File: src/rtl/general_purpose_input_pkg.sv
// Shared constants and helpers for the general-purpose input port.
//
// Contents:
//   DEFAULT_WIDTH            default number of pins (8)
//   DEFAULT_DEBOUNCE_CYCLES  default debounce hold time in cycles (16)
//   cnt_width()              width of a per-pin debounce counter, never below 1
package general_purpose_input_pkg;

  localparam int DEFAULT_WIDTH           = 8;
  localparam int DEFAULT_DEBOUNCE_CYCLES = 16;

  // $clog2(1) is 0, so a single-cycle debounce still needs a 1-bit counter.
  function automatic int cnt_width(input int cycles);
    int w;
    w = $clog2(cycles);
    return (w < 1) ? 1 : w;
  endfunction

endpackage

File: src/rtl/gpi_debounce.sv
// One pin of the general-purpose input port: two-flop synchroniser followed
// by a hold-time debouncer.
//
// Ports:
//   clk     clock
//   rst_n   synchronous active-low reset
//   pin     raw asynchronous pin
//   stable  debounced level (register)
//   rise    high in the cycle whose closing edge takes stable from 0 to 1,
//           so a flag captured on that edge lines up with the stable update
module gpi_debounce
  import general_purpose_input_pkg::*;
#(
  parameter int DEBOUNCE_CYCLES = DEFAULT_DEBOUNCE_CYCLES
) (
  input  logic clk,
  input  logic rst_n,
  input  logic pin,
  output logic stable,
  output logic rise
);

  localparam int              CW      = cnt_width(DEBOUNCE_CYCLES);
  localparam logic [CW-1:0]   CNT_MAX = CW'(DEBOUNCE_CYCLES - 1);

  logic          s1;
  logic          s2;
  logic [CW-1:0] cnt;
  logic          accept;

  // The synchronised level has differed from stable for DEBOUNCE_CYCLES
  // consecutive edges, counting this one; stable takes it on this edge.
  assign accept = (s2 != stable) && !(cnt < CNT_MAX);
  assign rise   = accept && s2;

  always_ff @(posedge clk) begin
    if (!rst_n) begin
      s1     <= 1'b0;
      s2     <= 1'b0;
      stable <= 1'b0;
      cnt    <= '0;
    end else begin
      s1 <= pin;
      s2 <= s1;
      if (s2 == stable) begin
        // Any return to the accepted level throws away a partial count.
        cnt <= '0;
      end else if (accept) begin
        stable <= s2;
        cnt    <= '0;
      end else begin
        cnt <= cnt + 1'b1;
      end
    end
  end

endmodule

File: src/rtl/general_purpose_input.sv
// Memory-mapped general-purpose input port. Each pin is synchronised and
// debounced independently; the debounced levels are presented on a Decoupled
// sender and rising edges latch sticky flags that the CPU clears with a
// write-1-to-clear mask on a Decoupled receiver.
//
// Ports:
//   i_clk          clock (single domain)
//   i_rst_n        synchronous active-low reset
//   if_din_valid   clear-mask beat valid
//   if_din_ready   always 1: every valid clear beat is accepted
//   if_din_bits    clear mask, 1 clears the matching flag
//   if_dout_valid  always 1: the debounced levels are always available
//   if_dout_ready  consumer ready (levels are not consumed, so ignored)
//   if_dout_bits   debounced pin levels
//   i_gpin         raw asynchronous pins
//   o_edge         sticky rising-edge flags
//   o_irq          OR of o_edge, combinational from the flag register
//
// Handshake: a beat transfers on a clock edge where valid and ready are both
// high; bits are meaningful only while valid is high. Both ports here tie
// their own side of the handshake high, so the receiver accepts every valid
// beat and the sender offers a fresh value every cycle.
module general_purpose_input
  import general_purpose_input_pkg::*;
#(
  parameter int WIDTH           = DEFAULT_WIDTH,
  parameter int DEBOUNCE_CYCLES = DEFAULT_DEBOUNCE_CYCLES
) (
  input  logic             i_clk,
  input  logic             i_rst_n,
  input  logic             if_din_valid,
  output logic             if_din_ready,
  input  logic [WIDTH-1:0] if_din_bits,
  output logic             if_dout_valid,
  input  logic             if_dout_ready,
  output logic [WIDTH-1:0] if_dout_bits,
  input  logic [WIDTH-1:0] i_gpin,
  output logic [WIDTH-1:0] o_edge,
  output logic             o_irq
);

  logic [WIDTH-1:0] stable_vec;
  logic [WIDTH-1:0] rise_vec;
  logic [WIDTH-1:0] clr_mask;
  logic             unused_dout_ready;

  assign unused_dout_ready = if_dout_ready;

  for (genvar i = 0; i < WIDTH; i++) begin : g_pin
    gpi_debounce #(
      .DEBOUNCE_CYCLES(DEBOUNCE_CYCLES)
    ) u_debounce (
      .clk    (i_clk),
      .rst_n  (i_rst_n),
      .pin    (i_gpin[i]),
      .stable (stable_vec[i]),
      .rise   (rise_vec[i])
    );
  end

  assign if_din_ready  = 1'b1;
  assign if_dout_valid = 1'b1;
  assign if_dout_bits  = stable_vec;

  assign clr_mask = if_din_valid ? if_din_bits : '0;

  // Clear is applied before set so a rise on the same edge as a clear wins.
  always_ff @(posedge i_clk) begin
    if (!i_rst_n) begin
      o_edge <= '0;
    end else begin
      o_edge <= (o_edge & ~clr_mask) | rise_vec;
    end
  end

  assign o_irq = |o_edge;

endmodule
File: config.mk
export PLATFORM = ihp-sg13g2
export DESIGN_NAME = general_purpose_input
export DESIGN_NICKNAME = d
export VERILOG_FILES = /design/src/rtl/general_purpose_input_pkg.sv /design/src/rtl/gpi_debounce.sv /design/src/rtl/general_purpose_input.sv
export SDC_FILE = /design/constraint.sdc
export NUM_CORES = 1
export LEC_CHECK = 0
export BUFFER_PORTS_ARGS = -buffer_cell sg13g2_buf_2
export CORE_UTILIZATION = 61
export CTS_CLUSTER_SIZE = 7
export DETAILED_ROUTE_END_ITERATION = 12
export HOLD_SLACK_MARGIN = 0.1
export PLACE_DENSITY = 0.87
export SETUP_SLACK_MARGIN = 0.02
export SYNTH_ARGS = -nofsm -noshare
export SYNTH_HDL_FRONTEND = slang
export SYNTH_SLANG_ARGS = --single-unit
export TNS_END_PERCENT = 50
File: constraint.sdc
create_clock -name i_clk -period 1.7 [get_ports i_clk]
set_input_delay 0.085 -clock i_clk [delete_from_list [all_inputs] [get_ports i_clk]]
set_output_delay 0.085 -clock i_clk [all_outputs]
set_load 0.005 [all_outputs]
==> metrics <==
Core Area=7804 um2; Setup crit end kind=output pin; gr ovfl total=0; worst-case reg-to-reg path depth=3; Final WS setup=approximately 0.66 ns; dpl ws=between 0.7 and 0.8 ns; Reg area=approximately 3100 um2; failing checks=fanout limit; vias in the first global route=between 1500 and 2000; clk sink count=64; Post-Syn Area=4970 um2; Syn Inst Count=between 200 and 300; total negative slack=0 ns; total die area=~16000 um2; Critical Path Start Type=register; DRC=0; # IOs=39; crit path time final=approximately 1.0 ns; synthesized area per cell=19.72 um2; register area share after synthesis=0.6309; Vias/cell=roughly 5; worst ir drop on vdd=between 0.006 and 0.007 V; area leader, netlist=dfrbpq_1; Clock Skew=about 0.0031 ns; drt initial violations=between 80 and 90; worst-margin pin slew=0.2259 ns; WS Path Type=register to output pin; max-cap viol count=0; total power=0.003269 W; Power Dens Cells=between 500 and 600 nW/um2; Final Hold Violating Endpoints=0; clock-pin transition on the worst setup and hold timing paths=approximately 0.030 ns; Layout Nets=407; Hold WS=about 0.09 ns; tap cells=0; max frequency=0.9596 GHz; largest net degree at the start of global routing=17; drt wl/cell=~19 um; Clock Tree Root=buf_4; GRT Overall Usage=0.07061; static leakage=roughly 140 nW; HPWL Detailed=roughly 5.2 mm; status=finished with violations; CTS tree=built; Hold Path Stages=4; Die Wd=125.3 um; initial antenna violation count=0; vias after detailed routing=around 1900; most common cell after layout, fill and taps aside=tiehi; number of port buffers=35; area delta synth->final=28.99%; RSZ-0062 raised after global routing=false; CTS buffer count=17; Site Rows=23; hold crit path type=input pin to register; Worst-Skew Late Latency=about 0.33 ns; pins over their fanout limit=1; Antenna Cells=0; count of final setup violators=0; router iterations before antenna repair=4; Initial Utilization=0.6368; global-route wire length before repair=11.99 mm; Die H=about 130 um; Util after Layout=0.8214; Slew Viols, Final=0; Worst EP arrival=0.96 ns; FF-to-FF setup slack=0.88 ns; Max FO, Critical Path=3; slew margin rel.=0.9099; Distinct cells, synth=16; top cells by area, synth=dfrbpq_1, xor2_1, nand2_1, nor2_1, nand3_1; total wire length=roughly 7.3 mm; Clock Path Buffers=2; flops & latches, synth=64; CP required=approximately 1.6 ns; antenna viol nets, final=0; Tcrit/Tclk final=0.6130; commonest cells after routing, fill and taps aside=tiehi, dfrbpq_1, buf_2; fraction of layout cells with a size suffix above 1=0.1351; Yosys top cell area share=0.6309; synth warn=1; fillers=269; multi-input combinational cell area=roughly 1700 um2; H-tree Lvls=4; routability cong.=about 0.5
## cells by family after synthesis
kind of cell | share of synthesized area
buffers and inverters | 0.03468
other | 0.001460
AOI/OAI and AO/OA | 0.02921
and+or+nand+nor | 0.2103
DFF | 0.6309
xor gates and xnor gates | 0.09346
## metal layers
layer / routed length [um] / GRT usage
Metal2: 4360 / 0.2064
Metal3: 2836 / 0.09142
Metal4: 147 / 0
Metal5: 0 / 0
## area by class of cell
type | count | area share
Clock buffer | 17 | 0.06114
Multi-Input combinational cell | 171 | 0.2581
Sequential cell | 64 | 0.4891
Tie cell | 66 | 0.07472
Timing Repair Buffer | 67 | 0.1169
## state kept, by name (all words and copies together), names as in the netlist
| register | cells |
|---|---|
| o_edge | 8 |
| g_pin.u_debounce.s2 | 8 |
| g_pin.u_debounce.cnt | 32 |
| g_pin.u_debounce.stable | 8 |
| g_pin.u_debounce.s1 | 8 |
## synth_stat cells
library cell / number
xnor2_1: 8
buf_8: 2
xor2_1: 24
buf_4: 3
nand2_1: 33
buf_2: 1
nand3_1: 24
tiehi: 1
nand3b_1: 8
nor2_1: 32
buf_1: 10
nor4_1: 2
and2_1: 16
dfrbpq_1: 64
nand4_1: 8
o21ai_1: 16
## critical path, stage by stage, from the launching register on
cell and delay, ns:
dfrbpq_1 0.19, nor4_1 0.24, nand2_1 0.10, buf_2 0.10
## through the flow
| stage | area, um2 | cells |
|---|---|---|
| CTS | 6410 | 385 |
| global route | 6410 | 385 |
| detailed placement | 5659 | 346 |
| finish | 6410 | 385 |
| floorplan | 5441 | 317 |
| global placement | 5659 | 346 |
## timing repair
action / CTS / global route
hold buffers: 22 / 0
gates resized for setup: 0 / 0
endpoints found under the hold margin: 17 / 0
setup buffers: 0 / 0
## report_power, final
group	internal, W	switching, W	total [W]
Clock	0.000708	0.000389	0.00110
Sequential	0.00206	0.00000945	0.00207
Combinational	0.0000525	0.0000488	0.000101
Total	0.00282	0.000448	0.00327
## final timing paths
kind | start | end
setup reg to reg | o_edge[1] | o_edge[1]
setup / recovery | o_edge[7] | o_irq
hold reg to reg | g_pin[6].u_debounce.s1 | g_pin[6].u_debounce.s2
hold / removal | if_din_valid | o_edge[6]
No activity file was read; power rests on OpenSTA's default activity.
